`config.mk`:
```
export PLATFORM = asap7
export DESIGN_NAME = adf4351_tune_ctrl
export DESIGN_NICKNAME = d
export VERILOG_FILES = /design/src/rtl/adf4351_pkg.sv /design/src/rtl/adf4351_spi_shift.sv /design/src/rtl/adf4351_tune_ctrl.sv
export SDC_FILE = /design/constraint.sdc
export NUM_CORES = 1
export LEC_CHECK = 0
export BUFFER_PORTS_ARGS = -buffer_cell BUFx2_ASAP7_75t_R
export CELL_PAD_IN_SITES_DETAIL_PLACEMENT = 0
export CELL_PAD_IN_SITES_GLOBAL_PLACEMENT = 1
export CORE_UTILIZATION = 55
export CORNER = BC
export DETAILED_ROUTE_END_ITERATION = 16
export PLACE_DENSITY_LB_ADDON = 0.15
export SYNTH_ARGS = -nofsm -noshare
export SYNTH_HDL_FRONTEND = slang
export SYNTH_SLANG_ARGS = --single-unit
```
`constraint.sdc`:
```
# times in ps, capacitances in fF
create_clock -name clk_50 -period 770 [get_ports clk_50]
set_input_delay 38.5 -clock clk_50 [delete_from_list [all_inputs] [get_ports clk_50]]
set_output_delay 38.5 -clock clk_50 [all_outputs]
set_load 2 [all_outputs]
```
`src/rtl/adf4351_pkg.sv`:
```
// Shared types and register field positions for the ADF4351 tune controller.
package adf4351_pkg;

  // Sequencer states
  typedef enum logic [2:0] {
    ST_PWRUP,
    ST_IDLE,
    ST_LOAD,
    ST_SHIFT,
    ST_LATCH,
    ST_LOCK_WAIT
  } state_e;

  // Serialiser phases: data bits, post-bit clock-low tail, LE pulse, inter-word gap
  typedef enum logic [2:0] {
    SP_IDLE,
    SP_BITS,
    SP_TAIL,
    SP_LE,
    SP_GAP
  } spi_phase_e;

  // Register index carried in bits [2:0] of every word
  localparam logic [2:0] REG_R0 = 3'd0;
  localparam logic [2:0] REG_R1 = 3'd1;
  localparam logic [2:0] REG_R2 = 3'd2;
  localparam logic [2:0] REG_R3 = 3'd3;
  localparam logic [2:0] REG_R4 = 3'd4;
  localparam logic [2:0] REG_R5 = 3'd5;

  // Field positions
  localparam int INT_LSB   = 15;  // R0 INT
  localparam int FRAC_LSB  = 3;   // R0 FRAC
  localparam int PHASE_LSB = 15;  // R1 phase value
  localparam int MOD_LSB   = 3;   // R1 MOD
  localparam int DIV_LSB   = 20;  // R4 RF divider select

  typedef struct packed {
    logic [15:0] int_v;
    logic [11:0] frac;
    logic [11:0] mod;
    logic [2:0]  rfdiv;
  } tune_t;

  // Fractional-N constraints the part can actually realise
  function automatic logic tune_valid(tune_t t);
    return (t.mod >= 12'd2) && (t.frac < t.mod) &&
           (t.int_v >= 16'd23) && (t.rfdiv <= 3'd6);
  endfunction

endpackage

```
`src/rtl/adf4351_spi_shift.sv`:
```
// 32-bit word serialiser for the ADF4351 3-wire bus.
// MSB first; data changes with the falling clock edge; each half-period is
// CLK_DIV cycles. After bit 0: clock low tail, LE pulse, then a quiet gap,
// all CLK_DIV cycles each. done pulses in the last gap cycle.
module adf4351_spi_shift
  import adf4351_pkg::*;
#(
  parameter int CLK_DIV = 8
) (
  input  logic        clk_50,
  input  logic        rst_n,
  input  logic        start,
  input  logic [31:0] word,
  output logic        sclk,
  output logic        sdata,
  output logic        le,
  output logic        latching,
  output logic        done
);

  localparam int CW = $clog2(2 * CLK_DIV) + 1;
  localparam logic [CW-1:0] HALF_LAST = CW'(CLK_DIV - 1);
  localparam logic [CW-1:0] BIT_LAST  = CW'(2 * CLK_DIV - 1);

  spi_phase_e      phase_q, phase_d;
  logic [CW-1:0]   cnt_q, cnt_d;
  logic [4:0]      bit_q, bit_d;
  logic [31:0]     shreg_q, shreg_d;
  logic            sclk_q, sclk_d;
  logic            le_q, le_d;

  // Phase sequencing; the shift register drains to zero so data idles low
  always_comb begin
    phase_d = phase_q;
    cnt_d   = cnt_q;
    bit_d   = bit_q;
    shreg_d = shreg_q;
    sclk_d  = sclk_q;
    le_d    = le_q;
    done    = 1'b0;
    case (phase_q)
      SP_IDLE: begin
        if (start) begin
          phase_d = SP_BITS;
          shreg_d = word;
          sclk_d  = 1'b0;
          cnt_d   = '0;
          bit_d   = 5'd31;
        end
      end
      SP_BITS: begin
        if (cnt_q == BIT_LAST) begin
          cnt_d   = '0;
          sclk_d  = 1'b0;
          shreg_d = {shreg_q[30:0], 1'b0};
          if (bit_q == 5'd0) phase_d = SP_TAIL;
          else               bit_d   = bit_q - 5'd1;
        end else begin
          cnt_d = cnt_q + 1'b1;
          if (cnt_q == HALF_LAST) sclk_d = 1'b1;
        end
      end
      SP_TAIL: begin
        if (cnt_q == HALF_LAST) begin
          cnt_d   = '0;
          le_d    = 1'b1;
          phase_d = SP_LE;
        end else cnt_d = cnt_q + 1'b1;
      end
      SP_LE: begin
        if (cnt_q == HALF_LAST) begin
          cnt_d   = '0;
          le_d    = 1'b0;
          phase_d = SP_GAP;
        end else cnt_d = cnt_q + 1'b1;
      end
      SP_GAP: begin
        if (cnt_q == HALF_LAST) begin
          cnt_d   = '0;
          phase_d = SP_IDLE;
          done    = 1'b1;
        end else cnt_d = cnt_q + 1'b1;
      end
      default: phase_d = SP_IDLE;
    endcase
  end

  // Serialiser state registers
  always_ff @(posedge clk_50 or negedge rst_n) begin
    if (!rst_n) begin
      phase_q <= SP_IDLE;
      cnt_q   <= '0;
      bit_q   <= '0;
      shreg_q <= '0;
      sclk_q  <= 1'b0;
      le_q    <= 1'b0;
    end else begin
      phase_q <= phase_d;
      cnt_q   <= cnt_d;
      bit_q   <= bit_d;
      shreg_q <= shreg_d;
      sclk_q  <= sclk_d;
      le_q    <= le_d;
    end
  end

  assign sclk     = sclk_q;
  assign sdata    = shreg_q[31];
  assign le       = le_q;
  assign latching = (phase_q == SP_TAIL) || (phase_q == SP_LE) || (phase_q == SP_GAP);

endmodule

```
`src/rtl/adf4351_tune_ctrl.sv`:
```
// ADF4351 tune sequencer: power-up delay, register image build, R5..R0 write,
// lock qualification and loss-of-lock detection.
// Optional: define ADF4351_FAST_RETUNE_EN to write only R1,R0 when MOD and the
// RF divider match the values already in the part.
module adf4351_tune_ctrl
  import adf4351_pkg::*;
#(
  parameter int          CLK_DIV   = 8,
  parameter int          PWRUP_CYC = 50000,
  parameter int          LOCK_HOLD = 64,
  parameter int          LOCK_TMO  = 500000,
  parameter logic [31:0] R2_CFG    = 32'h0000_4E42,
  parameter logic [31:0] R3_CFG    = 32'h0000_04B3,
  parameter logic [31:0] R4_CFG    = 32'h00EC_803C,
  parameter logic [31:0] R5_CFG    = 32'h0058_0005,
  parameter logic [15:0] DEF_INT   = 16'd64,
  parameter logic [11:0] DEF_FRAC  = 12'd0,
  parameter logic [11:0] DEF_MOD   = 12'd2,
  parameter logic [2:0]  DEF_RFDIV = 3'd0
) (
  input  logic        clk_50,
  input  logic        rst_n,
  input  logic        tune_req,
  input  logic [15:0] tune_int,
  input  logic [11:0] tune_frac,
  input  logic [11:0] tune_mod,
  input  logic [2:0]  tune_rfdiv,
  output logic        ready,
  output logic        tune_err,
  output logic        locked,
  output logic        lock_err,
  output logic        vco_clk,
  output logic        vco_data,
  output logic        vco_le,
  output logic        vco_ce,
  input  logic        vco_ld
);

  localparam int PW = $clog2(PWRUP_CYC) + 1;
  localparam int HW = $clog2(LOCK_HOLD) + 1;
  localparam int TW = $clog2(LOCK_TMO) + 1;
  localparam logic [PW-1:0] PWR_LAST  = PW'(PWRUP_CYC - 1);
  localparam logic [HW-1:0] HOLD_LAST = HW'(LOCK_HOLD - 1);
  localparam logic [TW-1:0] TMO_LAST  = TW'(LOCK_TMO - 1);

  state_e        state_q, state_d;
  logic [2:0]    reg_idx_q, reg_idx_d;
  tune_t         tune_q, tune_d, req;
  logic [PW-1:0] pwr_cnt_q, pwr_cnt_d;
  logic [HW-1:0] hold_cnt_q, hold_cnt_d;
  logic [HW-1:0] loss_cnt_q, loss_cnt_d;
  logic [TW-1:0] tmo_cnt_q, tmo_cnt_d;
  logic          ce_q, ce_d;
  logic          ready_q, ready_d;
  logic          tune_err_q, tune_err_d;
  logic          locked_q, locked_d;
  logic          lock_err_q, lock_err_d;
  logic          ld_s1_q, ld_s1_d;
  logic          ld_s2_q, ld_s2_d;
  logic          ld_sync;
  logic [2:0]    first_idx;
  logic          spi_start, spi_latching, spi_done;
  logic [31:0]   spi_word;

  assign req     = {tune_int, tune_frac, tune_mod, tune_rfdiv};
  assign ld_sync = ld_s2_q;

`ifdef ADF4351_FAST_RETUNE_EN
  // In IDLE tune_q always holds what the part was last programmed with
  assign first_idx = ((req.mod == tune_q.mod) && (req.rfdiv == tune_q.rfdiv)) ? REG_R1 : REG_R5;
`else
  assign first_idx = REG_R5;
`endif

  // Register image for the word currently selected
  always_comb begin
    spi_word = '0;
    case (reg_idx_q)
      REG_R0: spi_word = (32'(tune_q.int_v) << INT_LSB) | (32'(tune_q.frac) << FRAC_LSB) | 32'(REG_R0);
      REG_R1: spi_word = (32'd1 << PHASE_LSB) | (32'(tune_q.mod) << MOD_LSB) | 32'(REG_R1);
      REG_R2: spi_word = {R2_CFG[31:3], REG_R2};
      REG_R3: spi_word = {R3_CFG[31:3], REG_R3};
      REG_R4: spi_word = (R4_CFG & ~(32'h7 << DIV_LSB) & ~32'h7) |
                         (32'(tune_q.rfdiv) << DIV_LSB) | 32'(REG_R4);
      REG_R5: spi_word = {R5_CFG[31:3], REG_R5};
      default: spi_word = '0;
    endcase
  end

  // Next-state, counters and status outputs
  always_comb begin
    state_d    = state_q;
    reg_idx_d  = reg_idx_q;
    tune_d     = tune_q;
    pwr_cnt_d  = pwr_cnt_q;
    hold_cnt_d = '0;
    loss_cnt_d = '0;
    tmo_cnt_d  = '0;
    ce_d       = 1'b1;
    tune_err_d = 1'b0;
    locked_d   = locked_q;
    lock_err_d = lock_err_q;
    ld_s1_d    = vco_ld;
    ld_s2_d    = ld_s1_q;
    spi_start  = 1'b0;
    case (state_q)
      ST_PWRUP: begin
        if (ce_q) begin
          if (pwr_cnt_q == PWR_LAST) begin
            state_d   = ST_LOAD;
            reg_idx_d = REG_R5;
            tune_d    = '{int_v: DEF_INT, frac: DEF_FRAC, mod: DEF_MOD, rfdiv: DEF_RFDIV};
          end else pwr_cnt_d = pwr_cnt_q + 1'b1;
        end
      end
      ST_IDLE: begin
        // Loss of lock while parked: drop locked, no automatic retune
        if (locked_q && !ld_sync) begin
          if (loss_cnt_q == HOLD_LAST) locked_d = 1'b0;
          else                         loss_cnt_d = loss_cnt_q + 1'b1;
        end
        if (tune_req) begin
          if (tune_valid(req)) begin
            tune_d     = req;
            locked_d   = 1'b0;
            lock_err_d = 1'b0;
            reg_idx_d  = first_idx;
            state_d    = ST_LOAD;
          end else tune_err_d = 1'b1;
        end
      end
      ST_LOAD: begin
        spi_start = 1'b1;
        state_d   = ST_SHIFT;
      end
      ST_SHIFT: begin
        if (spi_latching) state_d = ST_LATCH;
      end
      ST_LATCH: begin
        if (spi_done) begin
          if (reg_idx_q == REG_R0) state_d = ST_LOCK_WAIT;
          else begin
            reg_idx_d = reg_idx_q - 3'd1;
            state_d   = ST_LOAD;
          end
        end
      end
      ST_LOCK_WAIT: begin
        // Lock qualification wins over a timeout in the same cycle
        if (ld_sync && (hold_cnt_q == HOLD_LAST)) begin
          locked_d = 1'b1;
          state_d  = ST_IDLE;
        end else if (tmo_cnt_q == TMO_LAST) begin
          lock_err_d = 1'b1;
          locked_d   = 1'b0;
          state_d    = ST_IDLE;
        end else begin
          tmo_cnt_d = tmo_cnt_q + 1'b1;
          if (ld_sync) hold_cnt_d = hold_cnt_q + 1'b1;
        end
      end
      default: state_d = ST_PWRUP;
    endcase
    ready_d = (state_d == ST_IDLE);
  end

  // Sequencer state and status registers
  always_ff @(posedge clk_50 or negedge rst_n) begin
    if (!rst_n) begin
      state_q    <= ST_PWRUP;
      reg_idx_q  <= REG_R5;
      tune_q     <= '0;
      pwr_cnt_q  <= '0;
      hold_cnt_q <= '0;
      loss_cnt_q <= '0;
      tmo_cnt_q  <= '0;
      ce_q       <= 1'b0;
      ready_q    <= 1'b0;
      tune_err_q <= 1'b0;
      locked_q   <= 1'b0;
      lock_err_q <= 1'b0;
      ld_s1_q    <= 1'b0;
      ld_s2_q    <= 1'b0;
    end else begin
      state_q    <= state_d;
      reg_idx_q  <= reg_idx_d;
      tune_q     <= tune_d;
      pwr_cnt_q  <= pwr_cnt_d;
      hold_cnt_q <= hold_cnt_d;
      loss_cnt_q <= loss_cnt_d;
      tmo_cnt_q  <= tmo_cnt_d;
      ce_q       <= ce_d;
      ready_q    <= ready_d;
      tune_err_q <= tune_err_d;
      locked_q   <= locked_d;
      lock_err_q <= lock_err_d;
      ld_s1_q    <= ld_s1_d;
      ld_s2_q    <= ld_s2_d;
    end
  end

  adf4351_spi_shift #(.CLK_DIV(CLK_DIV)) u_spi (
    .clk_50   (clk_50),
    .rst_n    (rst_n),
    .start    (spi_start),
    .word     (spi_word),
    .sclk     (vco_clk),
    .sdata    (vco_data),
    .le       (vco_le),
    .latching (spi_latching),
    .done     (spi_done)
  );

  assign vco_ce   = ce_q;
  assign ready    = ready_q;
  assign tune_err = tune_err_q;
  assign locked   = locked_q;
  assign lock_err = lock_err_q;

endmodule
```
# Word-level counts from Yosys, hierarchy flattened
# Index checks and enable logic that the tools add are counted.
# Widths: inputs -> output; s select.
[word_totals]
regBits = 154
in_bits = 47
output_inout_bits = 8
word_cells = 179
[classes]
addsub = 7
magnitude_cmp = 4
n_eq_ne = 38
mux = 75
bitwise = 2
reduce_logical = 30
[op_table]
columns = ["operator", "n"]
rows = [
  ["$pmux 31 s6", 1],
  ["$mux 43", 4],
  ["$pmux 43 s2", 1],
  ["$mux 32", 2],
  ["$pmux 32 s2", 1],
  ["$mux 3", 21],
  ["$mux 20", 3],
  ["$mux 7", 7],
  ["$or 31x15->31", 1],
  ["$mux 5", 6],
  ["$add 20x1->20 const B", 1],
  ["$eq 20x19->1 const B", 1],
  ["$mux 1", 20],
  ["$ne 2x2->1 const B", 10],
  ["$eq 3x2->1 const B", 6],
  ["$pmux 3 s6", 1],
  ["$add 17x1->17 const B", 1],
  ["$eq 17x16->1 const B", 1],
  ["$ge 16x5->1 const B", 1],
  ["$eq 3x3->1 const B", 5],
  ["$pmux 3 s5", 1],
  ["$pmux 5 s3", 1],
  ["$add 7x1->7 const B", 2],
  ["$eq 7x6->1 const B", 2],
  ["other kinds (30)", 56],
]

# Longest topological paths before layout
# Gate-level depths: netlist of the first run.
[logic_depth]
depth_word = 8
mapped_depth = 10
ltp_nobuf = 7

# By module
# Synthesis of the first run repeated with hierarchy kept, for this count alone.
[hier_totals]
cells_unflattened = 865
area_unflattened_um2 = 126.161
[by_module_without_submodules]
columns = ["mod", "n_inst", "cells_per_inst", "area_per_inst_um2", "seq_area_each_um2"]
rows = [
  ["adf4351_tune_ctrl", 1, 573, 84.097, 40.562],
  ["adf4351_spi_shift", 1, 292, 42.063, 17.817],
]

# Worst setup path before layout of the first run
# OpenSTA, ideal clock, no wires.
[synth_path]
kind = "reg2reg"
from = "register tmo_cnt_q[0]"
to = "register tmo_cnt_q[17]"
setup_time_ps = 14.6
t_arrival_ps = 284.7
required_ps = 755.4
setup_slack_ps = 470.7
path_stages_with_launch = 8
n_path_buf = 0
period_less_slack_ps = 299.3
path_cell_list = "DFFASRHQNx1 > OR5x1 > OR5x1 > OR4x1 > OR4x1 > OR3x1 > XOR2x2 > AND2x4"
[synth_between]
elab_chain_len = 4
word_cells_on_any_way = 5
classes_between = "1 x add/sub; 1 x eq/ne; 3 x mux"
[synth_rtl]
columns = ["element", "line_no", "rtl"]
rows = [
  ["start, declared", "adf4351_tune_ctrl.sv:52", "logic [TW-1:0] tmo_cnt_q, tmo_cnt_d;"],
  ["start signal, assigned", "adf4351_tune_ctrl.sv:191", "tmo_cnt_q <= tmo_cnt_d;"],
  ["$add 20x1->20 / $eq 20x19->1 (equally long branches)", "adf4351_tune_ctrl.sv:158, adf4351_tune_ctrl.sv:153", ""],
  ["$mux 20 (*)", "adf4351_tune_ctrl.sv:153", "end else if (tmo_cnt_q == TMO_LAST) begin"],
  ["$mux 20 (*)", "adf4351_tune_ctrl.sv:150", "if (ld_sync && (hold_cnt_q == HOLD_LAST)) begin"],
  ["$mux 20 (*)", "adf4351_tune_ctrl.sv:106", "case (state_q)"],
  ["named net tmo_cnt_d[17]", "adf4351_tune_ctrl.sv:52", ""],
]
# Mark *: on every way through the listed nets, which the timed path passes. The rest lies on a longest branch.
# A chain may end at the register's enable or synchronous reset.

==> impl_metrics.prom, run 1 <==
# TYPE chip_impl_metric gauge
chip_impl_info{name="run_status",value="completed"} 1
chip_impl_metric{name="post-route-util",unit="%"} 65.0
chip_impl_metric{name="synth_instances",unit=""} 796
chip_impl_metric{name="timing.max_cap.violations",unit=""} 0
chip_impl_metric{name="avgRoutedWirePerCell",unit="um"} 2.07
chip_impl_metric{name="dr_total_vias",unit=""} 8628
chip_impl_info{name="timing.setup.critical_path_class",value="flop to flop"} 1
chip_impl_metric{name="critical_path_data_arrival_time",unit="ps"} 533
chip_impl_metric{name="diodes",unit=""} 0
chip_impl_metric{name="timing.critical_path.required",unit="ps"} 817
chip_impl_info{name="clk_root_buffer_cell",value="BUFx4_ASAP7_75t_R"} 1
chip_impl_metric{name="route.final.wire_length",unit="um"} 2360
chip_impl_metric{name="first_global_vias",unit=""} 7753
chip_impl_info{name="worst_hold_path_type",value="input pin to flop"} 1
chip_impl_metric{name="clock_latency_on_the_worst_skew_pair",unit="ps"} 65
chip_impl_metric{name="h_tree_level_count",unit=""} 4
chip_impl_metric{name="hold_viol",unit=""} 0
chip_impl_metric{name="wl_m3",unit="um"} 1200
chip_impl_metric{name="final_weighted_congestion_in_routability_driven_placement",unit=""} 0.560
chip_impl_metric{name="core",unit="um^2"} 223
chip_impl_metric{name="initial_utilization",unit="%"} 55.9
chip_impl_metric{name="globalRoute.totalOverflow",unit=""} 0
chip_impl_metric{name="timing.slew.headroom",unit="%"} 10.6
chip_impl_metric{name="place.port_buffers",unit=""} 54
chip_impl_metric{name="nNetsFinal",unit=""} 1068
chip_impl_metric{name="fmax",unit="GHz"} 2.06
chip_impl_metric{name="period_minus_slack",unit="ps"} 486
chip_impl_info{name="most-common-layout-cells",value="TIEHIx1_ASAP7_75t_R, DFFASRHQNx1_ASAP7_75t_R, BUFx2_ASAP7_75t_R"} 1
chip_impl_metric{name="max-clock-path-buffers",unit=""} 2
chip_impl_metric{name="yosys_warnings",unit=""} 1
chip_impl_metric{name="die_area",unit="um^2"} 291
chip_impl_metric{name="std_cell_rows",unit=""} 55
chip_impl_info{name="tritoncts",value="done"} 1
chip_impl_metric{name="post_drt_via_cell_ratio",unit=""} 7.54
chip_impl_metric{name="power_leakage",unit="nW"} 69.6
chip_impl_metric{name="totalNegativeSetupSlack",unit="ps"} 0
chip_impl_metric{name="critPathMaxFanout",unit=""} 48
chip_impl_metric{name="maximum_number_of_pins_on_one_net_before_global_route_repair",unit=""} 117
chip_impl_metric{name="drive_above_1_share",unit="%"} 28.7
chip_impl_metric{name="wl_m2",unit="um"} 891
chip_impl_metric{name="cts_made_buffers",unit=""} 17
chip_impl_metric{name="final_slew_violations",unit=""} 0
chip_impl_metric{name="detailedRoute.firstIterationViolations",unit=""} 191
chip_impl_metric{name="number_of_clock_sinks_seen_by_cts",unit=""} 154
chip_impl_metric{name="powerDensity",unit="nW/um^2"} 3420
chip_impl_metric{name="drt_first_pass_iters",unit=""} 4
chip_impl_info{name="critical_path_end_type",value="flop"} 1
chip_impl_info{name="timing.critical_path.from_type",value="flop"} 1
chip_impl_metric{name="postSynthRegisterBits",unit=""} 154
chip_impl_metric{name="yosysSeqAreaShare",unit="%"} 46.9
chip_impl_metric{name="detailedPlacementHpwl",unit="um"} 1700
chip_impl_metric{name="clock_skew",unit="ps"} 5.49
chip_impl_metric{name="detail_route.drc_violations",unit=""} 0
chip_impl_info{name="rsz_0062_raised_after_global_routing",value="false"} 1
chip_impl_metric{name="grt_pass1_wl",unit="um"} 3840
chip_impl_metric{name="post_synth_num_cell_types",unit=""} 34
chip_impl_metric{name="antenna_violating_nets_post_route",unit=""} 0
chip_impl_metric{name="clk_transition_reported_paths",unit="ps"} 13
chip_impl_metric{name="grt_util_all_layers",unit="%"} 10.2
chip_impl_metric{name="chipWidth",unit="um"} 17.1
chip_impl_metric{name="tightestPinTransition",unit="ps"} 286
chip_impl_metric{name="final_setup_viols",unit=""} 0
chip_impl_metric{name="fillers",unit=""} 1104
chip_impl_metric{name="timing.final.crit_share",unit="%"} 63.1
chip_impl_metric{name="pin_count",unit=""} 55
chip_impl_info{name="layout_commonest_cell",value="TIEHIx1_ASAP7_75t_R"} 1
chip_impl_metric{name="postCtsSetupBuffers",unit=""} 0
chip_impl_metric{name="die_h",unit="um"} 17.1
chip_impl_metric{name="vdd_drop_max",unit="mV"} 1.66
chip_impl_metric{name="netlist_area",unit="um^2"} 125
chip_impl_metric{name="wl_m4",unit="um"} 222
chip_impl_metric{name="avgSynthCellArea",unit="um^2"} 0.157
chip_impl_metric{name="postCtsResizedCells",unit=""} 0
chip_impl_metric{name="areaGrowthSynthToFinish",unit="%"} 16.4
final timing paths:
path                              start            to  slack, ps  cells after the start
max                        reg_idx_q[0]    tune_q[16]        284                      8
min                        tune_int[11]    tune_q[38]          4                      4
max reg2reg                reg_idx_q[0]    tune_q[16]        284                      8
min reg2reg                     ld_s1_q       ld_s2_q         30                      1
max in group asynchronous         rst_n  reg_idx_q[2]        587                      4
min in group asynchronous         rst_n       ld_s1_q          4                      3
kinds of logic after synthesis:
family | Yosys count | synth area share [%]
compound gates | 250 | 25.5
xor+xnor | 31 | 3.99
fa+ha+maj | 1 | 0.105
buf+inv | 109 | 5.24
flops | 154 | 46.9
other cells | 1 | 0.0351
simple gates | 250 | 18.3
sequential cells by signal, indices dropped and copies added (netlist names), 3 cells and up:
name and count:
u_spi.phase_q 3, pwr_cnt_q 17, loss_cnt_q 7, tmo_cnt_q 20, u_spi.bit_q 5, u_spi.shreg_q 32
reg_idx_q 3, state_q 3, u_spi.cnt_q 5, tune_q 43, hold_cnt_q 7
power breakdown:
group          switching, W  internal, W
sequential      0.000000341     0.000173
combinational     0.0000227    0.0000145
clock              0.000145     0.000141
per-stage QoR:
step                hold WS [ps]  cell area, um^2  setup slack, ps  cells  power [W]
floorplan                   12.7              131              471    950   0.000194
global placement            32.1              135              315   1066   0.000209
detailed placement          32.1              135              306   1066   0.000209
CTS                        0.814              145              303   1144   0.000498
global route               0.140              145              278   1144   0.000510
finish                      3.64              145              284   1144   0.000496
cell type report:
class                      instances  area (um^2)  area share (%)
sequential                       154         58.4            40.3
clock inverter                    15         3.41            2.35
tie                              155         6.78            4.68
multi-input combinational        532         59.6            41.1
tap                              110         3.21            2.21
timing repair buffer             104         7.71            5.32
inverter                          57         2.49            1.72
clock buffer                      17         3.37            2.32
routing by layer:
| layer | vias to the layer above | track usage, % | part of all wire [%] |
|---|---|---|---|
| M6 | 0 | 0 | 0 |
| M3 | 492 | 20.2 | 51 |
| M5 | 0 | 2.00 | 1.9 |
| M1 | 3161 | - | - |
| M2 | 4915 | 25.2 | 38 |
| M4 | 60 | 2.68 | 9.4 |
| M7 | - | 0 | 0 |
cell usage after synthesis:
library cell,instances,share of area (%)
OAI22x1_ASAP7_75t_R,4,0.47
AO21x1_ASAP7_75t_R,42,2.9
NAND3x1_ASAP7_75t_R,1,0.13
NOR2x1_ASAP7_75t_R,14,0.98
AOI22x1_ASAP7_75t_R,2,0.23
NAND2x1_ASAP7_75t_R,41,2.9
OA211x2_ASAP7_75t_R,39,3.7
XOR2x2_ASAP7_75t_R,15,1.9
BUFx2_ASAP7_75t_R,43,2.5
OA31x2_ASAP7_75t_R,1,0.18
OR5x1_ASAP7_75t_R,9,0.84
AND5x1_ASAP7_75t_R,4,0.37
AND2x4_ASAP7_75t_R,1,0.12
AO33x2_ASAP7_75t_R,1,0.12
OR2x2_ASAP7_75t_R,35,2.5
BUFx4f_ASAP7_75t_R,4,0.37
TIEHIx1_ASAP7_75t_R,1,0.035
AOI221x1_ASAP7_75t_R,39,6.4
INVx1_ASAP7_75t_R,57,2.0
AOI211x1_ASAP7_75t_R,4,0.56
MAJx2_ASAP7_75t_R,1,0.11
OR3x1_ASAP7_75t_R,41,2.9
OAI21x1_ASAP7_75t_R,13,1.2
OA21x2_ASAP7_75t_R,22,1.8
AOI21x1_ASAP7_75t_R,76,7.1
AND2x2_ASAP7_75t_R,30,2.1
AND4x1_ASAP7_75t_R,10,0.82
AO221x1_ASAP7_75t_R,4,0.47
XNOR2x2_ASAP7_75t_R,16,2.1
AND3x1_ASAP7_75t_R,45,3.2
AO22x1_ASAP7_75t_R,3,0.32
DFFASRHQNx1_ASAP7_75t_R,154,47
BUFx3_ASAP7_75t_R,5,0.35
OR4x1_ASAP7_75t_R,19,1.6
repair_timing:
action	in CTS	in global routing
endpoints found under the setup margin	0	0
hold endpoints to repair	79	0
hold buffers	46	0
worst max-delay path: stages, from the launching register on:
cell	delay (ps)
DFFASRHQNx1_ASAP7_75t_R	93
AND3x1_ASAP7_75t_R	35
OR4x1_ASAP7_75t_R	28
OA21x2_ASAP7_75t_R	19
OR4x1_ASAP7_75t_R	28
OR2x2_ASAP7_75t_R	61
AO21x1_ASAP7_75t_R	93
BUFx3_ASAP7_75t_R	53
AOI21x1_ASAP7_75t_R	15
(Power assumes the default switching activity.)
==> run 2: changes to the inputs <==
ABC_AREA = 1   (was not set)
CORE_UTILIZATION = 50   (was 55)
clock period = 500 ps   (was 770 ps; I/O delays follow)
==> impl_metrics.prom, run 2 <==
# TYPE chip_impl_metric gauge
chip_impl_info{name="dominantRegCellSynth",value="DFFASRHQNx1_ASAP7_75t_R"} 1
chip_impl_info{name="most-common-layout-cells",value="INVx1_ASAP7_75t_R, TIEHIx1_ASAP7_75t_R, DFFASRHQNx1_ASAP7_75t_R"} 1
chip_impl_metric{name="clock_latency_on_the_worst_skew_pair",unit="ps"} 64
chip_impl_metric{name="post_drt_via_cell_ratio",unit=""} 6.66
chip_impl_info{name="critical_path_end_type",value="flop"} 1
chip_impl_metric{name="final_slew_violations",unit=""} 0
chip_impl_metric{name="netlist_area",unit="um^2"} 148
chip_impl_info{name="biggestRegsByFlops",value="tune_q x43, u_spi.shreg_q x32, tmo_cnt_q x20"} 1
chip_impl_metric{name="tightestPinTransition",unit="ps"} 183
chip_impl_info{name="clk_root_buffer_cell",value="BUFx4_ASAP7_75t_R"} 1
chip_impl_info{name="largest_register",value="tune_q"} 1
chip_impl_metric{name="max-clock-path-buffers",unit=""} 2
chip_impl_metric{name="clk_transition_reported_paths",unit="ps"} 15
chip_impl_metric{name="internal-power",unit="W"} 0.000523
chip_impl_metric{name="avgSynthCellArea",unit="um^2"} 0.136
chip_impl_metric{name="dr_total_vias",unit=""} 9735
chip_impl_metric{name="detailedRoute.firstIterationViolations",unit=""} 264
chip_impl_metric{name="p_sw",unit="W"} 0.000246
chip_impl_metric{name="rr_worst_depth",unit=""} 8
chip_impl_metric{name="timing.critical_path.slowest_cell_delay",unit="ps"} 71
chip_impl_info{name="regToRegEndpoint",value="u_spi.shreg_q[24]"} 1
chip_impl_info{name="timing.critical_path.from_type",value="flop"} 1
chip_impl_info{name="timing.critical_path.mode_cell",value="AO21x1_ASAP7_75t_R"} 1
chip_impl_metric{name="drt_first_pass_iters",unit=""} 4
chip_impl_metric{name="antenna_violating_nets_post_route",unit=""} 0
chip_impl_metric{name="cp_num_cells",unit=""} 8
chip_impl_metric{name="m3_usage",unit="%"} 18.5
chip_impl_metric{name="postCtsSetupBuffers",unit=""} 0
chip_impl_metric{name="drive_above_1_share",unit="%"} 21.1
chip_impl_metric{name="power_leakage",unit="nW"} 85.5
chip_impl_metric{name="nNetsFinal",unit=""} 1370
chip_impl_metric{name="die_h",unit="um"} 19.2
chip_impl_metric{name="period_minus_slack",unit="ps"} 341
chip_impl_metric{name="netlist.area_leader.share",unit="%"} 39.5
chip_impl_metric{name="areaGrowthSynthToFinish",unit="%"} 12.3
chip_impl_info{name="crit_path_top_delay_cell",value="INVx2_ASAP7_75t_R"} 1
chip_impl_info{name="synth_top_cell_by_area",value="DFFASRHQNx1_ASAP7_75t_R"} 1
chip_impl_info{name="chain_of_cells_forming_the_critical_path",value="INVx1 -> NOR2x1 -> AO21x1 -> AND2x4 -> NAND2x2 -> INVx2 -> AND3x1 -> AO21x1"} 1
chip_impl_metric{name="asyncSetResetFlopFracSynth",unit="%"} 100
chip_impl_metric{name="clock_power_share",unit="%"} 57.4
chip_impl_metric{name="avgRoutedWirePerCell",unit="um"} 1.86
chip_impl_info{name="post-synth-top-count-cell",value="INVx1_ASAP7_75t_R"} 1
chip_impl_metric{name="largest_register_ff_count",unit=""} 43
chip_impl_info{name="run_status",value="completed"} 1
chip_impl_metric{name="critical_path_buf_inv_count",unit=""} 2
chip_impl_metric{name="postCtsResizedCells",unit=""} 0
chip_impl_metric{name="power.combinational.fraction",unit="%"} 9.3
chip_impl_metric{name="hold_viol",unit=""} 0
chip_impl_metric{name="timing.final.crit_share",unit="%"} 68.2
chip_impl_metric{name="final_setup_viols",unit=""} 0
chip_impl_info{name="yosys-top-cells-area",value="DFFASRHQNx1_ASAP7_75t_R, AND3x1_ASAP7_75t_R, OAI21x1_ASAP7_75t_R, NAND3x1_ASAP7_75t_R, INVx1_ASAP7_75t_R"} 1
chip_impl_metric{name="grt_pass1_wl",unit="um"} 4400
chip_impl_metric{name="fillers",unit=""} 1667
chip_impl_metric{name="timing.critical_path.required",unit="ps"} 547
chip_impl_metric{name="initial_utilization",unit="%"} 50.8
chip_impl_metric{name="grt_use_m2",unit="%"} 22.3
chip_impl_info{name="post_synth_most_frequent_cells",value="INVx1_ASAP7_75t_R, DFFASRHQNx1_ASAP7_75t_R, AND3x1_ASAP7_75t_R, NOR2x1_ASAP7_75t_R, OAI21x1_ASAP7_75t_R"} 1
chip_impl_metric{name="detailedPlacementHpwl",unit="um"} 2010
chip_impl_metric{name="placement.setup.worst_slack",unit="ps"} 170
chip_impl_metric{name="timing.slew.headroom",unit="%"} 42.7
chip_impl_metric{name="vdd_drop_max",unit="mV"} 2.28
chip_impl_metric{name="detail_route.drc_violations",unit=""} 0
chip_impl_info{name="origin_of_the_worst_min_delay_path",value="tune_frac[7]"} 1
chip_impl_metric{name="powerDensity",unit="nW/um^2"} 4630
chip_impl_metric{name="cts_made_buffers",unit=""} 17
chip_impl_info{name="layout_commonest_cell",value="INVx1_ASAP7_75t_R"} 1
chip_impl_metric{name="postSynthRegisterBits",unit=""} 154
chip_impl_metric{name="route.final.wire_length",unit="um"} 2720
chip_impl_metric{name="grt_util_all_layers",unit="%"} 9.27
chip_impl_metric{name="clock_skew",unit="ps"} 4.67
chip_impl_metric{name="pin_count",unit=""} 55
chip_impl_metric{name="p_seq_share",unit="%"} 33.3
chip_impl_metric{name="first_global_vias",unit=""} 8918
chip_impl_metric{name="die_area",unit="um^2"} 368
chip_impl_metric{name="h_tree_level_count",unit=""} 4
chip_impl_metric{name="yosysSeqAreaShare",unit="%"} 39.5
chip_impl_metric{name="place.port_buffers",unit=""} 54
chip_impl_info{name="rsz_0062_raised_after_global_routing",value="false"} 1
chip_impl_metric{name="maximum_number_of_pins_on_one_net_before_global_route_repair",unit=""} 59
chip_impl_info{name="family_with_the_most_delay_on_the_worst_path",value="simple AND/OR/NAND/NOR gates"} 1
chip_impl_metric{name="critical_path_data_arrival_time",unit="ps"} 388
chip_impl_metric{name="yosys_warnings",unit=""} 1
chip_impl_metric{name="diodes",unit=""} 0
chip_impl_metric{name="core",unit="um^2"} 291
chip_impl_metric{name="worst_hold_path.num_cells",unit=""} 4
chip_impl_metric{name="setup_slack",unit="ps"} 159
chip_impl_info{name="global_route.peak_usage_layer",value="M2"} 1
chip_impl_metric{name="chipWidth",unit="um"} 19.2
chip_impl_info{name="critical_path.reg2reg.startpoint",value="state_q[2]"} 1
chip_impl_metric{name="totalNegativeSetupSlack",unit="ps"} 0
chip_impl_metric{name="groute.layer.m4.usage",unit="%"} 1.99
chip_impl_info{name="worst_hold_path_type",value="input pin to flop"} 1
chip_impl_metric{name="post_synth_num_cell_types",unit=""} 42
chip_impl_metric{name="timing.max_cap.violations",unit=""} 0
chip_impl_info{name="timing.setup.critical_path_class",value="flop to flop"} 1
chip_impl_info{name="tritoncts",value="done"} 1
chip_impl_metric{name="critPathMaxFanout",unit=""} 36
chip_impl_metric{name="globalRoute.totalOverflow",unit=""} 0
chip_impl_metric{name="final_weighted_congestion_in_routability_driven_placement",unit=""} 0.552
chip_impl_info{name="hold_path_end",value="tune_q[22]"} 1
chip_impl_metric{name="std_cell_rows",unit=""} 63
chip_impl_metric{name="fmax",unit="GHz"} 2.93
chip_impl_metric{name="rrSetupSlack",unit="ps"} 159
chip_impl_metric{name="number_of_clock_sinks_seen_by_cts",unit=""} 154
chip_impl_metric{name="synth_instances",unit=""} 1091
chip_impl_metric{name="power.switching_fraction",unit="%"} 32.0
run 2: changes by cell type in the layout (fill, tap and decap cells not counted), sizes merged, moves of 37 or more:
cell | previous run | this run
NAND3 | 1 | 51
INV | 64 | 197
AND3 | 45 | 118
NOR2 | 14 | 91
NAND2 | 41 | 121
OR3 | 41 | 2
OAI21 | 13 | 80
AOI221 | 39 | 2
AOI21 | 76 | 22
run 2: final cells by class:
cell class,instances,area (um^2),area share (%)
clock buffer,21,4.08,2.46
clock inverter,11,1.24,0.746
inverter,187,8.30,5.00
multi-input combinational,697,75.2,45.3
sequential,154,58.4,35.2
tap,126,3.67,2.21
tie,155,6.78,4.08
timing repair buffer,111,8.43,5.07
run 2: cells by family after synthesis:
kind of cell           after synthesis  synth area share, %
other                                1               0.0296
AND/OR/NAND/NOR                    443                 31.3
buffers and inverters              239                 9.62
XOR/XNOR                            27                 2.95
flip-flops                         154                 39.5
AO/OA/AOI/OAI                      227                 16.6
run 2: how the worst max path moves through the flow:
stage	from	to	slack (ps)
after floorplan	tmo_cnt_q[0]	tmo_cnt_q[19]	269
after global placement	u_spi.phase_q[0]	u_spi.shreg_q[24]	173
after detailed placement	u_spi.phase_q[0]	u_spi.shreg_q[24]	170
after CTS	u_spi.phase_q[0]	u_spi.shreg_q[24]	166
after global routing	u_spi.phase_q[0]	u_spi.shreg_q[30]	148
final	state_q[2]	u_spi.shreg_q[24]	159
run 2: power groups by stage:
stage	sequential [W]	clock (W)	combinational [W]
after floorplan	0.000263	0	0.0000383
after global placement	0.000263	0	0.0000633
after detailed placement	0.000263	0	0.0000636
after CTS	0.000256	0.000449	0.0000714
after global routing	0.000256	0.000463	0.0000761
final	0.000256	0.000441	0.0000716
run 2: timing repair:
item,CTS,global route
endpoints found under the setup margin,0,0
hold buffers,45,2
hold endpoints to repair,81,2
run 2: metrics by stage:
step	utilization (%)	power (W)	cells	area (um^2)	hold WS (ps)
6_report	57.0	0.000769	1462	166	3.65
5_1_grt	57.0	0.000795	1462	166	0.587
4_1_cts	57.0	0.000776	1460	166	0.124
3_5_place_dp	54.0	0.000326	1383	157	26.2
3_3_place_gp	54.0	0.000326	1383	157	26.1
2_1_floorplan	-	0.000301	1245	155	-0.792
run 2: worst register-to-register path, stage delays in order (launching register included):
cell	delay [ps]
DFFASRHQNx1_ASAP7_75t_R	68
INVx1_ASAP7_75t_R	24
NOR2x1_ASAP7_75t_R	20
AO21x1_ASAP7_75t_R	28
AND2x4_ASAP7_75t_R	24
NAND2x2_ASAP7_75t_R	30
INVx2_ASAP7_75t_R	79
AND3x1_ASAP7_75t_R	38
AO21x1_ASAP7_75t_R	12
run 2: routing by layer:
| layer | vias to the layer above | wire, um |
|---|---|---|
| M5 | 0 | 83 |
| M7 | - | 0 |
| M4 | 66 | 165 |
| M1 | 3847 | - |
| M6 | 0 | 0 |
| M3 | 369 | 1360 |
| M2 | 5453 | 1110 |
==> run 3: changes to the inputs <==
CORE_UTILIZATION = 46   (was 50)
clock period = 310 ps   (was 500 ps; I/O delays follow)
==> impl_metrics.prom, run 3 (synthesis gave the netlist of run 2 again) <==
# TYPE chip_impl_metric gauge
chip_impl_metric{name="diodes",unit=""} 0
chip_impl_info{name="tritoncts",value="done"} 1
chip_impl_metric{name="detail_route.drc_violations",unit=""} 0
chip_impl_metric{name="die_area",unit="um^2"} 397
chip_impl_metric{name="antenna_violating_nets_post_route",unit=""} 0
chip_impl_metric{name="postCtsResizedCells",unit=""} 0
chip_impl_info{name="regToRegEndpoint",value="u_spi.shreg_q[12]"} 1
chip_impl_metric{name="rrSetupSlack",unit="ps"} 41
chip_impl_metric{name="initial_utilization",unit="%"} 46.4
chip_impl_metric{name="post_drt_via_cell_ratio",unit=""} 6.61
chip_impl_metric{name="powerDensity",unit="nW/um^2"} 7350
chip_impl_info{name="worst_hold_path_type",value="input pin to flop"} 1
chip_impl_metric{name="wl_m3",unit="um"} 1450
chip_impl_metric{name="timing.max_cap.violations",unit=""} 0
chip_impl_metric{name="route.final.wire_length",unit="um"} 2870
chip_impl_metric{name="hold_viol",unit=""} 0
chip_impl_metric{name="p_seq_share",unit="%"} 33.0
chip_impl_metric{name="post-route-util",unit="%"} 53.4
chip_impl_metric{name="die_h",unit="um"} 19.9
chip_impl_metric{name="fmax",unit="GHz"} 3.72
chip_impl_metric{name="number_of_clock_sinks_seen_by_cts",unit=""} 154
chip_impl_metric{name="total_power",unit="W"} 0.00125
chip_impl_metric{name="timing.slew.headroom",unit="%"} 49.4
chip_impl_metric{name="final_slew_violations",unit=""} 0
chip_impl_metric{name="detailedPlacementHpwl",unit="um"} 2090
chip_impl_info{name="timing.critical_path.from_type",value="flop"} 1
chip_impl_metric{name="clock_skew",unit="ps"} 4.84
chip_impl_info{name="most-common-layout-cells",value="INVx1_ASAP7_75t_R, TIEHIx1_ASAP7_75t_R, DFFASRHQNx1_ASAP7_75t_R"} 1
chip_impl_metric{name="areaGrowthSynthToFinish",unit="%"} 15.1
chip_impl_metric{name="final_setup_viols",unit=""} 0
chip_impl_metric{name="max-clock-path-buffers",unit=""} 2
chip_impl_metric{name="critPathMaxFanout",unit=""} 20
chip_impl_metric{name="grt_util_all_layers",unit="%"} 9.20
chip_impl_metric{name="clk_transition_reported_paths",unit="ps"} 13
chip_impl_metric{name="period_minus_slack",unit="ps"} 269
chip_impl_metric{name="wl_m2",unit="um"} 1190
chip_impl_metric{name="critical_path_data_arrival_time",unit="ps"} 317
chip_impl_info{name="critical_path.reg2reg.startpoint",value="u_spi.phase_q[2]"} 1
chip_impl_metric{name="internal-power",unit="W"} 0.000848
chip_impl_metric{name="drt_first_pass_iters",unit=""} 3
chip_impl_info{name="hold_path_end",value="tune_q[21]"} 1
chip_impl_metric{name="chipWidth",unit="um"} 19.9
chip_impl_metric{name="largest_register_ff_count",unit=""} 43
chip_impl_metric{name="postCtsSetupBuffers",unit=""} 0
chip_impl_metric{name="fillers",unit=""} 1766
chip_impl_metric{name="rr_worst_depth",unit=""} 9
chip_impl_metric{name="p_sw",unit="W"} 0.000402
chip_impl_metric{name="dr_total_vias",unit=""} 10100
chip_impl_metric{name="avgRoutedWirePerCell",unit="um"} 1.89
chip_impl_metric{name="maximum_number_of_pins_on_one_net_before_global_route_repair",unit=""} 47
chip_impl_metric{name="tightestPinTransition",unit="ps"} 162
chip_impl_metric{name="grt_pass1_wl",unit="um"} 4640
chip_impl_metric{name="power.switching_fraction",unit="%"} 32.2
chip_impl_metric{name="power.combinational.fraction",unit="%"} 10.3
chip_impl_metric{name="area_used_by_multi_input_combinational_logic",unit="um^2"} 75.2
chip_impl_metric{name="power_leakage",unit="nW"} 89.0
chip_impl_metric{name="wl_m4",unit="um"} 153
chip_impl_info{name="clk_root_buffer_cell",value="BUFx4_ASAP7_75t_R"} 1
chip_impl_info{name="timing.setup.critical_path_class",value="flop to flop"} 1
chip_impl_metric{name="place.port_buffers",unit=""} 54
chip_impl_metric{name="timing.critical_path.required",unit="ps"} 359
chip_impl_info{name="largest_register",value="tune_q"} 1
chip_impl_info{name="layout_commonest_cell",value="INVx1_ASAP7_75t_R"} 1
chip_impl_metric{name="placement.setup.worst_slack",unit="ps"} 45.5
chip_impl_metric{name="register_area",unit="um^2"} 58.4
chip_impl_info{name="run_status",value="completed"} 1
chip_impl_info{name="critical_path_end_type",value="flop"} 1
chip_impl_info{name="origin_of_the_worst_min_delay_path",value="tune_frac[6]"} 1
chip_impl_metric{name="drive_above_1_share",unit="%"} 24.1
chip_impl_metric{name="totalNegativeSetupSlack",unit="ps"} 0
chip_impl_metric{name="h_tree_level_count",unit=""} 4
chip_impl_info{name="rsz_0062_raised_after_global_routing",value="false"} 1
chip_impl_metric{name="vdd_drop_max",unit="mV"} 3.52
chip_impl_metric{name="cts_made_buffers",unit=""} 17
chip_impl_metric{name="nNetsFinal",unit=""} 1422
chip_impl_metric{name="setup_slack",unit="ps"} 41.4
chip_impl_metric{name="first_global_vias",unit=""} 9292
chip_impl_metric{name="detailedRoute.firstIterationViolations",unit=""} 193
chip_impl_metric{name="clock_latency_on_the_worst_skew_pair",unit="ps"} 65
chip_impl_metric{name="timing.final.crit_share",unit="%"} 86.7
chip_impl_metric{name="cts-hold-fix-buffers",unit=""} 89
chip_impl_metric{name="worst_hold_path.num_cells",unit=""} 5
chip_impl_info{name="biggestRegsByFlops",value="tune_q x43, u_spi.shreg_q x32, tmo_cnt_q x20"} 1
chip_impl_metric{name="std_cell_rows",unit=""} 66
chip_impl_metric{name="final_weighted_congestion_in_routability_driven_placement",unit=""} 0.569
chip_impl_metric{name="pin_count",unit=""} 55
chip_impl_metric{name="globalRoute.totalOverflow",unit=""} 0
chip_impl_metric{name="core",unit="um^2"} 319
chip_impl_metric{name="clock_power_share",unit="%"} 56.7
-- run 3: final cells by class --
type | count | area share, %
clock buffer | 20 | 2.36
clock inverter | 12 | 0.617
inverter | 187 | 4.88
multi-input combinational | 697 | 44.2
sequential | 154 | 34.3
tap | 132 | 2.26
tie | 155 | 3.98
timing repair buffer | 163 | 7.39
-- run 3: metal layers --
metal  part of all wire [%]  GRT usage (%)
M2                       41           21.8
M3                       51           18.9
M4                      5.3           1.89
M5                      2.6           2.26
M6                        0              0
M7                        0              0
-- run 3: worst max-delay path by stage --
stage                                 from                 to  slack (ps)  depth (start not counted)
after CTS                 u_spi.phase_q[2]  u_spi.shreg_q[12]          43                          9
final                     u_spi.phase_q[2]  u_spi.shreg_q[12]          41                          9
after global routing            state_q[0]             locked          31                          9
after detailed placement  u_spi.phase_q[2]  u_spi.shreg_q[12]          45                          9
after global placement    u_spi.phase_q[2]  u_spi.shreg_q[12]          50                          9
after floorplan               tmo_cnt_q[0]      tmo_cnt_q[19]          79                         11
-- run 3: worst max-delay path, cell delays in order (launching register included) --
cell and delay (ps):
DFFASRHQNx1_ASAP7_75t_R 50, AND2x4_ASAP7_75t_R 26, NAND2x1_ASAP7_75t_R 12, AO21x1_ASAP7_75t_R 26
AND2x4_ASAP7_75t_R 23, NAND2x2_ASAP7_75t_R 21, INVx2_ASAP7_75t_R 36, BUFx6f_ASAP7_75t_R 29
NOR2x1_ASAP7_75t_R 10, AO21x1_ASAP7_75t_R 12
-- run 3: power by group through the flow --
stage | combinational, W | sequential, W | clock [W]
floorplan | 0.0000618 | 0.000424 | 0
global placement | 0.000103 | 0.000424 | 0
detailed placement | 0.000103 | 0.000424 | 0
CTS | 0.000129 | 0.000413 | 0.000719
global route | 0.000136 | 0.000413 | 0.000741
finish | 0.000129 | 0.000413 | 0.000708
-- run 3: per-stage QoR --
stage	instance area, um^2	cells	hold WS, ps
2_1_floorplan	155	1245	-10.3
3_3_place_gp	159	1398	16.6
3_5_place_dp	159	1398	16.8
4_1_cts	170	1519	0.127
5_1_grt	170	1520	1.29
6_report	170	1520	3.56
